[src/rtl/multicycle_ctrl.sv]
// Multicycle processor control FSM: FETCH/DECODE/EXEC/MEM/WB plus a bounded
// wait state for the external multiply/divide unit, with exception redirection.
module multicycle_ctrl #(
  parameter int OP_W    = 5,
  parameter int ALUOP_W = 5,
  parameter int MD_MAX  = 64,
  parameter int MD_EN   = 1
) (
  input  logic               clock,
  input  logic               reset,
  input  logic [OP_W-1:0]    opcode,
  input  logic [ALUOP_W-1:0] aluop,
  input  logic               alu_ne,
  input  logic               alu_lt,
  input  logic               alu_ovf,
  input  logic               md_rdy,
  input  logic               md_exc,
  input  logic               rstatus_nz,
  output logic               ir_we,
  output logic               pc_we,
  output logic               dmem_we,
  output logic               rf_we,
  output logic [ALUOP_W-1:0] alu_op_ctrl,
  output logic               alu_inb_ctrl,
  output logic               rtar_ctrl,
  output logic [1:0]         pc_sel,
  output logic [1:0]         wd_sel,
  output logic               wr_rstatus,
  output logic [2:0]         exc_code,
  output logic               md_start,
  output logic               illegal,
  output logic               md_timeout,
  output logic [2:0]         state
);

  typedef enum logic [2:0] {
    S_FETCH  = 3'd0,
    S_DECODE = 3'd1,
    S_EXEC   = 3'd2,
    S_MEM    = 3'd3,
    S_WB     = 3'd4,
    S_MDWAIT = 3'd5
  } state_t;

  localparam logic [4:0] OP_R    = 5'd0;
  localparam logic [4:0] OP_J    = 5'd1;
  localparam logic [4:0] OP_BNE  = 5'd2;
  localparam logic [4:0] OP_JAL  = 5'd3;
  localparam logic [4:0] OP_JR   = 5'd4;
  localparam logic [4:0] OP_ADDI = 5'd5;
  localparam logic [4:0] OP_BLT  = 5'd6;
  localparam logic [4:0] OP_SW   = 5'd7;
  localparam logic [4:0] OP_LW   = 5'd8;
  localparam logic [4:0] OP_SETX = 5'd21;
  localparam logic [4:0] OP_BEX  = 5'd22;

  localparam logic [1:0] PC_INC = 2'd0;
  localparam logic [1:0] PC_REL = 2'd1;
  localparam logic [1:0] PC_TGT = 2'd2;
  localparam logic [1:0] PC_RD  = 2'd3;

  localparam logic [1:0] WD_ALU = 2'd0;
  localparam logic [1:0] WD_MEM = 2'd1;
  localparam logic [1:0] WD_PC  = 2'd2;
  localparam logic [1:0] WD_EXC = 2'd3;

  localparam int CNT_W = $clog2(MD_MAX + 1);

  state_t           state_q, state_d;
  logic [CNT_W-1:0] cnt_q, cnt_d;
  logic             ovf_q, ovf_d;

  logic [4:0] op5;
  logic       op_hi_nz;
  logic       op_ok;
  logic       is_r, is_muldiv, is_addi, is_lw, is_sw, ovf_op, uses_rd, legal;
  logic [2:0] exc_sel;

  assign op5 = opcode[4:0];

  // Any set bit above the 5-bit opcode field makes the instruction illegal.
  if (OP_W > 5) begin : g_op_hi
    assign op_hi_nz = |opcode[OP_W-1:5];
  end else begin : g_op_no_hi
    assign op_hi_nz = 1'b0;
  end

  assign op_ok     = !op_hi_nz;
  assign is_r      = op_ok && (op5 == OP_R);
  assign is_muldiv = is_r && (aluop == ALUOP_W'(6) || aluop == ALUOP_W'(7));
  assign is_addi   = op_ok && (op5 == OP_ADDI);
  assign is_lw     = op_ok && (op5 == OP_LW);
  assign is_sw     = op_ok && (op5 == OP_SW);
  assign ovf_op    = is_addi || (is_r && (aluop == ALUOP_W'(0) || aluop == ALUOP_W'(1)));
  assign uses_rd   = op_ok && (op5 inside {OP_SW, OP_BNE, OP_BLT, OP_JR});
  assign legal     = op_ok
                     && (op5 inside {OP_R, OP_J, OP_BNE, OP_JAL, OP_JR, OP_ADDI,
                                     OP_BLT, OP_SW, OP_LW, OP_SETX, OP_BEX})
                     && !(is_muldiv && MD_EN == 0);

  always_comb begin
    exc_sel = 3'd0;
    if (is_addi) begin
      exc_sel = 3'd2;
    end else if (is_r) begin
      case (aluop)
        ALUOP_W'(0): exc_sel = 3'd1;
        ALUOP_W'(1): exc_sel = 3'd3;
        ALUOP_W'(6): exc_sel = 3'd4;
        ALUOP_W'(7): exc_sel = 3'd5;
        default:     exc_sel = 3'd0;
      endcase
    end
  end

  // NOTE: every output and next-state signal gets a default before the case so no latch is inferred.
  always_comb begin
    state_d      = state_q;
    cnt_d        = cnt_q;
    ovf_d        = ovf_q;
    ir_we        = 1'b0;
    pc_we        = 1'b0;
    dmem_we      = 1'b0;
    rf_we        = 1'b0;
    alu_op_ctrl  = '0;
    alu_inb_ctrl = 1'b0;
    rtar_ctrl    = 1'b0;
    pc_sel       = PC_INC;
    wd_sel       = WD_ALU;
    wr_rstatus   = 1'b0;
    exc_code     = 3'd0;
    md_start     = 1'b0;
    illegal      = 1'b0;
    md_timeout   = 1'b0;
    state        = 3'd0;

    // Reset leaves every output at its zero default, regardless of state.
    if (!reset) begin
      state       = state_q;
      alu_op_ctrl = is_r ? aluop : '0;
      case (state_q)
        S_FETCH: begin
          ir_we   = 1'b1;
          pc_we   = 1'b1;
          pc_sel  = PC_INC;
          state_d = S_DECODE;
        end
        S_DECODE: begin
          rtar_ctrl = uses_rd;
          if (legal) begin
            state_d = S_EXEC;
          end else begin
            illegal = 1'b1;
            state_d = S_FETCH;
          end
        end
        S_EXEC: begin
          state_d = S_FETCH;
          ovf_d   = ovf_op && alu_ovf;
          cnt_d   = '0;
          if (is_muldiv) begin
            md_start = 1'b1;
            state_d  = S_MDWAIT;
          end else if (is_r || is_addi) begin
            state_d = S_WB;
          end else if (is_lw || is_sw) begin
            alu_inb_ctrl = 1'b1;
            state_d      = S_MEM;
          end else if (op_ok) begin
            case (op5)
              OP_J:   begin pc_we = 1'b1;       pc_sel = PC_TGT; end
              OP_JAL: begin pc_we = 1'b1;       pc_sel = PC_TGT; rf_we = 1'b1; wd_sel = WD_PC; end
              OP_JR:  begin pc_we = 1'b1;       pc_sel = PC_RD;  end
              OP_BNE: begin pc_we = alu_ne;     pc_sel = PC_REL; end
              OP_BLT: begin pc_we = alu_lt;     pc_sel = PC_REL; end
              OP_BEX: begin pc_we = rstatus_nz; pc_sel = PC_TGT; end
              OP_SETX: begin
                rf_we      = 1'b1;
                wr_rstatus = 1'b1;
                wd_sel     = WD_EXC;
              end
              default: ;
            endcase
          end
        end
        S_MEM: begin
          if (is_sw) begin
            dmem_we = 1'b1;
            state_d = S_FETCH;
          end else begin
            state_d = S_WB;
          end
        end
        S_WB: begin
          rf_we   = 1'b1;
          wd_sel  = is_lw ? WD_MEM : WD_ALU;
          state_d = S_FETCH;
          if (ovf_q || (is_muldiv && md_exc)) begin
            wr_rstatus = 1'b1;
            wd_sel     = WD_EXC;
            exc_code   = exc_sel;
          end
        end
        S_MDWAIT: begin
          cnt_d = (cnt_q == CNT_W'(MD_MAX)) ? cnt_q : cnt_q + 1'b1;
          // A ready result in the final allowed cycle still completes normally.
          if (md_rdy) begin
            state_d = S_WB;
          end else if (cnt_q == CNT_W'(MD_MAX - 1)) begin
            md_timeout = 1'b1;
            state_d    = S_FETCH;
          end
        end
        default: state_d = S_FETCH;
      endcase
    end
  end

  // NOTE: sequential state uses non-blocking assignments so every register samples pre-edge values.
  always_ff @(posedge clock) begin
    if (reset) begin
      state_q <= S_FETCH;
      cnt_q   <= '0;
      ovf_q   <= 1'b0;
    end else begin
      state_q <= state_d;
      cnt_q   <= cnt_d;
      ovf_q   <= ovf_d;
    end
  end

endmodule

[config.mk]
export PLATFORM = asap7
export DESIGN_NAME = multicycle_ctrl
export DESIGN_NICKNAME = d
export VERILOG_FILES = /design/src/rtl/multicycle_ctrl.sv
export SDC_FILE = /design/constraint.sdc
export NUM_CORES = 1
export LEC_CHECK = 0
export BUFFER_PORTS_ARGS = -buffer_cell BUFx2_ASAP7_75t_R
export CORE_MARGIN = 3
export CORE_UTILIZATION = 50
export CORNER = TC
export DETAILED_ROUTE_END_ITERATION = 10
export PLACE_DENSITY = 0.85
export SYNTH_ARGS = -nofsm -noshare
export SYNTH_HDL_FRONTEND = slang
export SYNTH_SLANG_ARGS = --single-unit
[constraint.sdc]
# times in ps, capacitances in fF
create_clock -name clock -period 520 [get_ports clock]
set_input_delay 156 -clock clock [delete_from_list [all_inputs] [get_ports clock]]
set_output_delay 156 -clock clock [all_outputs]
set_load 5 [all_outputs]
**Word level (Yosys, flattened, before mapping)**

Cells that the tools add are included.

- Add/subtract/negate cells: 1
- Multiply operators: 0
- Divide/modulo/power cells: 0
- Order comparisons: 0
- Equality and inequality tests: 22
- Shift-type cells: 0
- Mux-type cells: 74
- Bitwise gates (word level): 0
- Reduce and logical (&&, ||, !) cells: 21

Operators by type and width:

| cell | count |
|---|---|
| 1-bit two-way mux | 38 |
| 3-bit two-way mux | 11 |
| 5-bit by 3-bit equality test with 1-bit output, second input constant | 6 |
| 2-bit two-way mux | 12 |
| 3-bit case mux with 5 select lines | 1 |
| 7-bit case mux with 2 select lines | 1 |
| 3-bit case mux with 4 select lines | 1 |
| 11-bit nonzero test | 1 |
| 5-bit by 1-bit equality test with 1-bit output, second input constant | 2 |
| 5-bit by 2-bit equality test with 1-bit output, second input constant | 2 |
| 5-bit equality test, second input constant | 2 |
| 5-bit logical NOT | 2 |
| 5-bit two-way mux | 2 |
| 2-bit case mux with 2 select lines | 2 |
| 7-bit by 1-bit adder with 7-bit output, second input constant | 1 |
| 7-bit by 6-bit equality test with 1-bit output, second input constant | 1 |
| 7-bit equality test, second input constant | 1 |
| 7-bit two-way mux | 1 |
| 3-bit by 2-bit equality test with 1-bit output, second input constant | 2 |
| 3-bit equality test, second input constant | 2 |
| 1-bit logical OR | 6 |
| 1-bit case mux with 2 select lines | 3 |
| 2-bit case mux with 3 select lines | 1 |
| 3-bit OR reduction | 2 |
| other kinds (11) | 15 |

- Register bits: 11
- Latch bits: 0
- Memory bits (writable): 0
- Bits in read-only memories: 0
- Bits of input ports: 18
- Output and inout bits: 25
- Word-level logic and storage cells: 121
- Memories: 0

**Longest topological paths before layout**

Gate-level depths: netlist of the first run.

- Depth in word-level cells: 8
- Depth in mapped cells: 6

**Worst setup path before layout of the first run**

Ideal clock, no wire load.

- Path type: in2out
- Start: in opcode[4]
- End: out wd_sel[1]
- Arrival: 356.1 ps
- Required time: 364.0 ps
- Path slack: 7.9 ps
- Stages: 6
- Cells stage by stage: BUFx6f > OR4x2 > OR4x1 > AO21x2 > OAI21x1 > OR2x2

- Word-level cells in the longest chain between the ends: 7

Ends and longest elaborated chain:

| element | RTL line | RTL |
|---|---|---|
| start: declaration | 11 | `input logic [OP_W-1:0] opcode,` |
| 5-bit equality test (tied with other cells) | 170 | `case (op5)` |
| 2-bit case mux with 2 select lines (tied with other cells) | 170 |  |
| 2-bit two-way mux or 1-bit logical AND (tied branches) | 166, 198 |  |
| 2-bit two-way mux or 1-bit logical OR (tied branches) | 164, 198 |  |
| 2-bit two-way mux (on tied branches) | 161, 198 |  |
| 2-bit case mux with 2 select lines * | 141 | `case (state_q)` |
| 2-bit two-way mux * | 138 | `if (!reset) begin` |
| end: declaration | 27 | `output logic [1:0] wd_sel,` |

Mark *: on every way between the ends. The rest lies on a longest branch, timed or not.

**Worst setup path after layout of the first run**

- Start: in opcode[0]
- End: out exc_code[0]

- Word-level cells in the longest chain between the ends: 7

Ends and longest elaborated chain:

| element | RTL line | RTL |
|---|---|---|
| 5-bit logical NOT | 89 | `assign is_r = op_ok && (op5 == OP_R);` |
| 1-bit logical AND | 90 | `assign is_muldiv = is_r && (aluop == ALUOP_W'(6) \|\| aluop == ALUOP_W'(7));` |
| 1-bit logical AND | 198 | `if (ovf_q \|\| (is_muldiv && md_exc)) begin` |
| 1-bit logical OR | 198 |  |
| 3-bit two-way mux * | 198 |  |
| 3-bit two-way mux * | 141 |  |
| 3-bit two-way mux * | 138 |  |
| end: declaration | 29 | `output logic [2:0] exc_code,` |

Marked as above.

==> results of run 1 <==
-- logic make-up (layout without fill, tap and decap cells) --
logic type	after synthesis	count (layout)	synth area share [%]
simple gates	88	88	47.2
xor+xnor	3	3	2.73
compound gates	33	33	21.7
flops	11	11	18.2
buf+inv	32	79	10.2
-- power breakdown --
part / switching [mW] / total [mW] / internal [mW]
sequential: 0.00108 / 0.0265 / 0.0254
clock: 0.00815 / 0.0159 / 0.00778
combinational: 0.0112 / 0.0206 / 0.00937
-- final cells by class --
| class | count | share of cell area [%] |
|---|---|---|
| multi-input combinational | 124 | 56.3 |
| sequential | 11 | 14.3 |
| inverter | 22 | 4.28 |
| clock buffer | 4 | 1.30 |
| tap | 42 | 5.45 |
| timing repair buffer | 53 | 18.4 |
-- through the flow --
stage | setup slack (ps) | power [mW] | utilization [%] | hold slack, ps
CTS | 6.74 | 0.0633 | 67.3 | 65.8
detailed placement | 7.58 | 0.0481 | 66.4 | 66.2
global route | 3.18 | 0.0652 | 67.3 | 69.3
global placement | 8.28 | 0.0479 | 66.4 | 65.7
finish | 5.84 | 0.0631 | 67.3 | 65.5
floorplan | 7.88 | 0.0420 | - | 62.2
-- state kept, by name, summed over array words and instances (netlist names) --
| signal | count |
|---|---|
| state_q | 3 |
| ovf_q | 1 |
| cnt_q | 7 |
-- cell usage in the layout, fill, tap and decap left out, types with 4 or more instances in the layout --
master and n:
OR4x1 11, NAND2x1 7, OA21x2 8, OAI21x1 4, AO21x1 4, OR3x1 10, INVx1 22, BUFx2 46
AND4x1 6, AOI21x1 4, NOR2x1 13, AND5x1 4, OA211x2 5, AND2x2 12, BUFx3 9, OR2x2 4
AND3x1 14, DFFHQNx1 11
-- routing by layer --
metal,up-vias,wire (um),global-route usage [%]
M3,130,211,7.30
M2,854,149,7.27
M6,0,0,0
M1,691,-,-
M4,24,99,3.91
M5,0,29,1.68
M7,-,0,0
-- cell usage after synthesis --
cell type	n	area share [%]
NAND2x1	7	3.5
AOI21x1	4	2.6
OA21x2	8	4.6
OR4x1	11	6.4
AOI211x1	2	2.0
OA31x2	1	1.2
BUFx3	2	0.99
AO32x1	2	1.3
OAI21x1	4	2.6
OR4x2	2	1.3
AO221x1	1	0.83
NOR2x1	13	6.4
XOR2x2	1	0.91
AO21x1	4	2.0
AND4x1	6	3.5
OR2x2	4	2.0
XNOR2x2	2	1.8
OA211x2	5	3.3
BUFx6f	1	0.83
AND2x2	12	6.0
OR5x1	2	1.3
AND3x2	1	0.58
AND5x1	4	2.6
NAND2x2	1	0.83
AO21x2	2	1.2
DFFHQNx1	11	18
BUFx2	7	2.9
NOR3x1	1	0.91
AND3x1	14	6.9
INVx1	22	5.5
OR3x1	10	5.0
-- worst reg2reg max path: cells and delay by family, from the launching register on --
| kind | cells | stage delay (ps) |
|---|---|---|
| compound gates | 2 | 52 |
| simple gates | 2 | 88 |
| flops | 1 | 87 |
| buf+inv | 1 | 32 |
-- worst paths after layout --
check,end,cells after the start
worst max-delay path,exc_code[0],7
worst min-delay path,cnt_q[3],1
worst max register to register,cnt_q[3],5
worst min register to register,cnt_q[3],1
==> metrics.txt, run 1 <==
Period minus WS final 514 ps; max cap viols 0; Routability Congestion 0.503; CTS tree done; Clock Sinks 11; Crit Path Category in2out; peak supply drop 2520 uV; pwr dens 2810 nW/um2; Crit path max-delay family simple AND/OR/NAND/NOR gates; crit-path cells BUFx2, OR4x2, OR4x1, AO21x2, NOR2x1, OA211x2, BUFx2; initial DRC count 36; Setup Viol. Count Final 0; Post-CTS Setup Bufs 0; YS warnings 1; Finished Cell Area 22.5 um2; RSZ-0062 raised after global routing no; antenna viol nets, final 0; core area 33.4 um2; Syn Area/Cell 0.106 um2; Worst R2R Setup Slack 248 ps; CP required 364 ps; largest net degree at the start of global routing 15; register area 3.21 um2; # diodes 0; Clock Latency Late Sink 40 ps; Placed Area 22.2 um2; CP most frequent cell BUFx2; Post-route DRC 0; CP arrival 358 ps; WP buf/inv 2; total CTS buffers 3; crit path capture type primary output; Rows 21; final WL 489 um; actual slew at the worst max-slew pin 82.2 ps; Setup TNS Final 0 ps; Die Area 143 um2; clock skew 2.26 ps; Final #Nets 233; slowest CP cell OR4x2; IO Port Bufs 42; gr ovfl total 0; sequential element share of the synthesized area 18.2%; Worst Hold Class reg2reg; Critical Path Start Type input pin; non-filler instance count after layout 256; Initial Util 52.9%; Max Transition Viols Final 0; Worst-path clk slew 20 ps; routed vias 1699; number of global-route vias before repair 1505; post-synthesis cell count 167; placed cells 252; I/O Pins 43; Final period util 98.9%; die height 11.9 um; Die X 11.9 um; mapped cell area 17.6 um2; FF-to-FF Start state_q[1]; share of layout cells above drive strength 1 44.9%; CTS-repair resized insts 0; Leak 21.5 nW; multi-input logic area 12.6 um2; Clock Tree Buf Depth 2; hold path start cnt_q[3]; post-DP HPWL 417 um; CTS Hold Buffers Added 0; Rel. slew slack 74.3%; first-pass GRT wire length 731 um; Via density 6.64; CTS H-tree depth 1; Crit path largest cell delay 46 ps; Area Overhead vs Synth 27.4%; Fin. Hold Viols 0; FILL cells 207; WL/cell 1.91 um; syn_nets 185; Max Freq 1.94 GHz; Critical Path Start opcode[0]; Root Driver BUFx2; status completed; Max FO, Critical Path 3; count of cell types in the netlist 31; Total Routing Usage GR 4.06%; synthesis-stage register bit count 11; Detailed Routing Iterations Pass 1 2
Note: power is estimated with default switching activity, not from simulation.
==> run 2: changes to the inputs <==
Settings changed: CORE_UTILIZATION 50 to 49, CTS_BUF_LIST from default to BUFx4_ASAP7_75t_R, PLACE_DENSITY 0.85 to 0.86.
Clock period 520 ps to 430 ps, I/O delays scaled along.
==> run 2 against run 1 <==
The flow now finishes with violations (setup timing). Power is 43% higher. Core utilization is 10 points higher. Non-clock buffer count is 24 higher. Count of clock-buffer cells in the layout stayed put. Clock power is 69% higher. Combinational power is 55% higher. Sequential share of layout area is 2.0 points lower. Cell count is 9.4% higher. Worst setup slack worse by 25 ps. Final area is 16% higher. Clock skew is 0.47 ps lower. Critical path type unchanged. Hold slack better by 0.20 ps.
==> metrics.txt, run 2 (same netlist as run 1, synthesis figures left out) <==
largest net degree at the start of global routing 13 (-2); Regs by FF count cnt_q (7), state_q (3), ovf_q (1); first-pass GRT wire length 827 um (+13%); worst slack, placed -28.5 ps (-36.1 ps); Fin. Hold Viols 0 (unchanged); CTS H-tree depth 1 (unchanged); share of layout cells above drive strength 1 52.9% (+8.1 points); internal power 0.0637 mW (+49%); antenna viol nets, final 0 (unchanged); Rel. slew slack 76.2% (+1.9 points); Final #Nets 257 (+10%); max reg flops 7 (unchanged); clock share of power 29.7% (+4.4 points); Clock Latency Late Sink 48 ps (+8 ps); Area Overhead vs Synth 47.8%; pwr dens 3460 nW/um2 (+23%); Root Driver BUFx4; Reg power frac 34.9% (-7.2 points); CTS Hold Buffers Added 0 (unchanged); FF-to-FF Start state_q[1]; Post-route DRC 0 (unchanged); Rows 21 (unchanged); Max Freq 2.22 GHz; routed vias 1826 (+7.5%); WP buf/inv 2 (unchanged); Max FO, Critical Path 3 (unchanged); Critical Path Start opcode[1]; slowest CP cell OR4x2; Leak 28.5 nW (+32%); Detailed Routing Iterations Pass 1 3 (+1); Crit Path Category in2out; IO Port Bufs 42 (unchanged); Psw 0.0266 mW (+30%); Setup Viol. Count Final 8 (+8); Crit path max-delay family simple AND/OR/NAND/NOR gates; Largest Register cnt_q; WL/cell 1.93 um (+0.78%); number of global-route vias before repair 1690 (+12%); Critical Path Start Type input pin; Setup WS post-layout -19.6 ps (-25.4 ps); Initial Util 52.4% (-0.48 points); crit-path cells BUFx6f, OR4x2, OR4x1, AO21x2, NOR2x1, OA211x2, BUFx6f; Die X 12 um (+0.50%); post-DP HPWL 430 um (+3.1%); gr ovfl total 0 (unchanged); Finished Cell Area 26.1 um2 (+16%); Period minus WS final 450 ps; failing checks setup timing; Comb pwr share 35.4% (+2.7 points); RSZ-0062 raised after global routing yes; CP required 301 ps (-63 ps); Worst Hold Class reg2reg; initial DRC count 40 (+11%); status finished, violations left; max cap viols 0 (unchanged); Placed Area 23.8 um2 (+7.5%); Worst R2R Setup Slack 174 ps (-74 ps); hold path start cnt_q[3]; # diodes 0 (unchanged); commonest non-fill, non-tap cells in the layout BUFx3, BUFx2, INVx1, AND3x1; FILL cells 154 (-26%); CP arrival 321 ps (-38 ps); commonest non-fill, non-tap cell in the layout BUFx3; clock skew 1.79 ps (-0.473 ps); final WL 539 um (+10%); Crit path largest cell delay 45 ps (about the same); Routability Congestion 0.509 (+1.1%); I/O Pins 43 (unchanged); Final Power 0.0903 mW (+43%); hold path cells 1 (unchanged); Via density 6.52 (-1.7%); Clock Sinks 11 (unchanged); crit path capture type primary output; Max Transition Viols Final 0 (unchanged); Hold Crit Endpoint cnt_q[3]; die height 12 um (+0.50%); peak supply drop 1430 uV (-43%); Clock Tree Buf Depth 2 (unchanged); actual slew at the worst max-slew pin 76.1 ps (-6.12 ps); R2R cell count 5 (unchanged); Die Area 144 um2 (+1.0%); total CTS buffers 3 (unchanged); Critical R2R Capture cnt_q[3]; core area 33.7 um2 (+0.92%); CP most frequent cell BUFx6f; Total Routing Usage GR 4.29% (+0.23 points); Final period util 105%; Worst-path clk slew 16 ps (-4 ps); Core Util, Final 77.4% (+10 points); CTS tree done; Sw Share 29.4% (-3.0 points); Hold Slack 65.7 ps (+0.198 ps)
[run 2: cell type report]
class / count / area (um2) / share of cell area (%)
well taps: 42 / 1.22 / 4.70
repair buffers: 77 / 7.25 / 27.8
multi-input cells: 124 / 13.0 / 49.9
clock buffers: 4 / 0.408 / 1.57
inverters: 22 / 0.977 / 3.75
flip-flops and latches: 11 / 3.21 / 12.3
[run 2: what timing repair did]
action | 4_1_cts | 5_1_grt
setup endpoints to repair | 13 | 15
pin swaps | 4 | 5
setup buffers | 0 | 6
gates resized for setup | 34 | 12
[run 2: power groups by stage]
stage / Combinational, mW / Sequential (mW) / Clock, mW
2_1_floorplan: 0.0192 / 0.0321 / 0
3_3_place_gp: 0.0286 / 0.0325 / 0
3_5_place_dp: 0.0288 / 0.0325 / 0
4_1_cts: 0.0303 / 0.0315 / 0.0269
5_1_grt: 0.0333 / 0.0315 / 0.0277
6_report: 0.0320 / 0.0315 / 0.0268
[run 2: worst max path at each step]
stage | end | slack [ps] | depth (start not counted)
6_report | exc_code[0] | -20 | 7
5_1_grt | exc_code[0] | -21 | 7
4_1_cts | exc_code[0] | -21 | 7
3_5_place_dp | exc_code[0] | -29 | 7
3_3_place_gp | exc_code[0] | -27 | 7
2_1_floorplan | wd_sel[1] | -20 | 6
[run 2: through the flow]
stage / setup TNS, ps / std cells
CTS: -88.8 / 274
global route: -104 / 280
floorplan: -53.6 / 167
finish: -80.0 / 280
detailed placement: -169 / 270
global placement: -162 / 270
[run 2: per-layer routing]
metal  wire length [um]  vias to the layer above  global-route usage (%)
M1                    -                      739                       -
M4                   92                       23                    3.67
M5                   34                        0                    2.11
M2                  173                      938                    8.14
M6                    0                        0                       0
M7                    0                        -                       0
M3                  238                      126                    7.39
==> run 3: changes to the inputs <==
Settings changed: CAP_MARGIN from default to 25, CORE_UTILIZATION 49 to 50, PLACE_DENSITY 0.86 to 0.85.
Clock period 430 ps to 567 ps, I/O delays scaled along.
==> run 3 against run 2 <==
Register-to-register slack improved by 120 ps. Power fell by 30%. Via count fell by 8.5%. Largest power group is now sequential cells. Global-route usage fell by 0.31 points. Sequential share of layout area rose by 2.1 points. Count of clock-buffer cells in the layout did not move. The flow now finishes without violations. Combinational power fell by 43%. Clock skew barely moved. Critical path type unchanged. First-iteration DRC count did not move.
==> metrics.txt, run 3 (same netlist as run 1, synthesis figures left out) <==
status completed; CP required 397 ps (+96 ps); CTS H-tree depth 1 (unchanged); Finished Cell Area 22.3 um2 (-15%); post-DP HPWL 404 um (-6.0%); initial DRC count 40 (unchanged); Total Routing Usage GR 3.98% (-0.31 points); actual slew at the worst max-slew pin 82.7 ps (+6.61 ps); largest net degree at the start of global routing 15 (+2); Worst Hold Class reg2reg; Regs by FF count cnt_q (7), state_q (3), ovf_q (1); Clock Latency Late Sink 48 ps (about the same); worst slack, placed 25.6 ps (+54.2 ps); Clock Tree Buf Depth 2 (unchanged); IO Port Bufs 42 (unchanged); Setup WS post-layout 24.2 ps (+43.8 ps); Clock Sinks 11 (unchanged); Max Freq 1.84 GHz; Fin. Hold Viols 0 (unchanged); gr ovfl total 0 (unchanged); Crit Path Category in2out; RSZ-0062 raised after global routing no; Worst-path clk slew 16 ps (about the same); Post-route DRC 0 (unchanged); Via density 6.60 (+1.2%); Detailed Routing Iterations Pass 1 2 (-1); Largest Register cnt_q; Period minus WS final 543 ps; Final period util 95.7%; max cap viols 0 (unchanged); Initial Util 52.9% (+0.48 points); antenna viol nets, final 0 (unchanged); Max FO, Critical Path 8 (+5); commonest non-fill, non-tap cell in the layout BUFx2; Setup TNS Final 0 ps (+80.0 ps); Rows 21 (unchanged); CTS-repair resized insts 0 (-100%); # diodes 0 (unchanged); routed vias 1670 (-8.5%); I/O Pins 43 (unchanged); first-pass GRT wire length 725 um (-12%); total CTS buffers 3 (unchanged); Critical Path Start Type input pin; number of global-route vias before repair 1528 (-9.6%); Post-CTS Setup Bufs 0 (unchanged); Routability Congestion 0.513 (+0.79%); clock skew 1.77 ps (-0.0209 ps); CTS tree done; Placed Area 21.9 um2 (-8.3%); hold path cells 1 (unchanged); WL/cell 1.88 um (-2.5%); Area Overhead vs Synth 26.2%; Die X 11.9 um (-0.50%); Rel. slew slack 74.2% (-2.1 points); R2R cell count 5 (unchanged); core area 33.4 um2 (-0.91%); Max Transition Viols Final 0 (unchanged); share of layout cells above drive strength 1 44.1% (-8.9 points); Root Driver BUFx4; Setup Viol. Count Final 0 (-8); final WL 475 um (-12%); CTS Hold Buffers Added 0 (unchanged); FILL cells 199 (+29%); max reg flops 7 (unchanged); die height 11.9 um (-0.50%); commonest non-fill, non-tap cells in the layout BUFx2, INVx1, AND3x1, NOR2x1, AND2x2; pwr dens 2830 nW/um2 (-18%); peak supply drop 2380 uV (+67%); Die Area 143 um2 (-1.0%); CP arrival 373 ps (+52 ps); Final #Nets 230 (-11%); crit path capture type primary output; Leak 21.2 nW (-25%)
## run 3: cell count changes in the layout (fill, tap and decap cells not counted), sizes merged
| cell | previous run | this run |
|---|---|---|
| BUF | 81 | 54 |
## run 3: power breakdown
part           total, mW  switching [mW]  internal [mW]
Combinational     0.0183          0.0101        0.00814
Sequential        0.0245         0.00100         0.0235
Clock             0.0202         0.00765         0.0126
Total             0.0630          0.0187         0.0442
## run 3: path summary, 6_finish.rpt
kind,start,endpoint,slack [ps]
worst min register to register,cnt_q[3],cnt_q[3],67
worst max-delay path,opcode[4],exc_code[0],24
worst max register to register,state_q[1],cnt_q[3],296
worst min-delay path,cnt_q[3],cnt_q[3],67
## run 3: metal layers
metal / GRT usage, % / wire length (um)
M5: 1.77 / 29
M4: 3.74 / 97
M2: 7.13 / 151
M6: 0 / 0
M3: 7.13 / 195
M7: 0 / 0
## run 3: cell type report
class                      instances  area, um2  area share [%]
inverter                          22      0.962            4.32
multi-input combinational        124       12.6            56.8
sequential                        11       3.21            14.4
tap                               42       1.22            5.50
clock buffer                       4      0.408            1.83
timing repair buffer              50       3.82            17.2
## run 3: metrics by stage
stage	hold WS, ps	total power, mW	cells	util [%]
2_1_floorplan	62.2	0.0385	167	-
5_1_grt	67.6	0.0648	253	66.7
6_report	66.9	0.0630	253	66.7
4_1_cts	66.6	0.0631	253	66.7
3_5_place_dp	66.0	0.0435	249	65.5
3_3_place_gp	65.5	0.0434	249	65.5
## run 3: critical path: stages
cell	delay [ps]
BUFx2	17
BUFx3	25
INVx1	25
AND5x1	52
NOR2x1	16
OA211x2	37
BUFx2	29
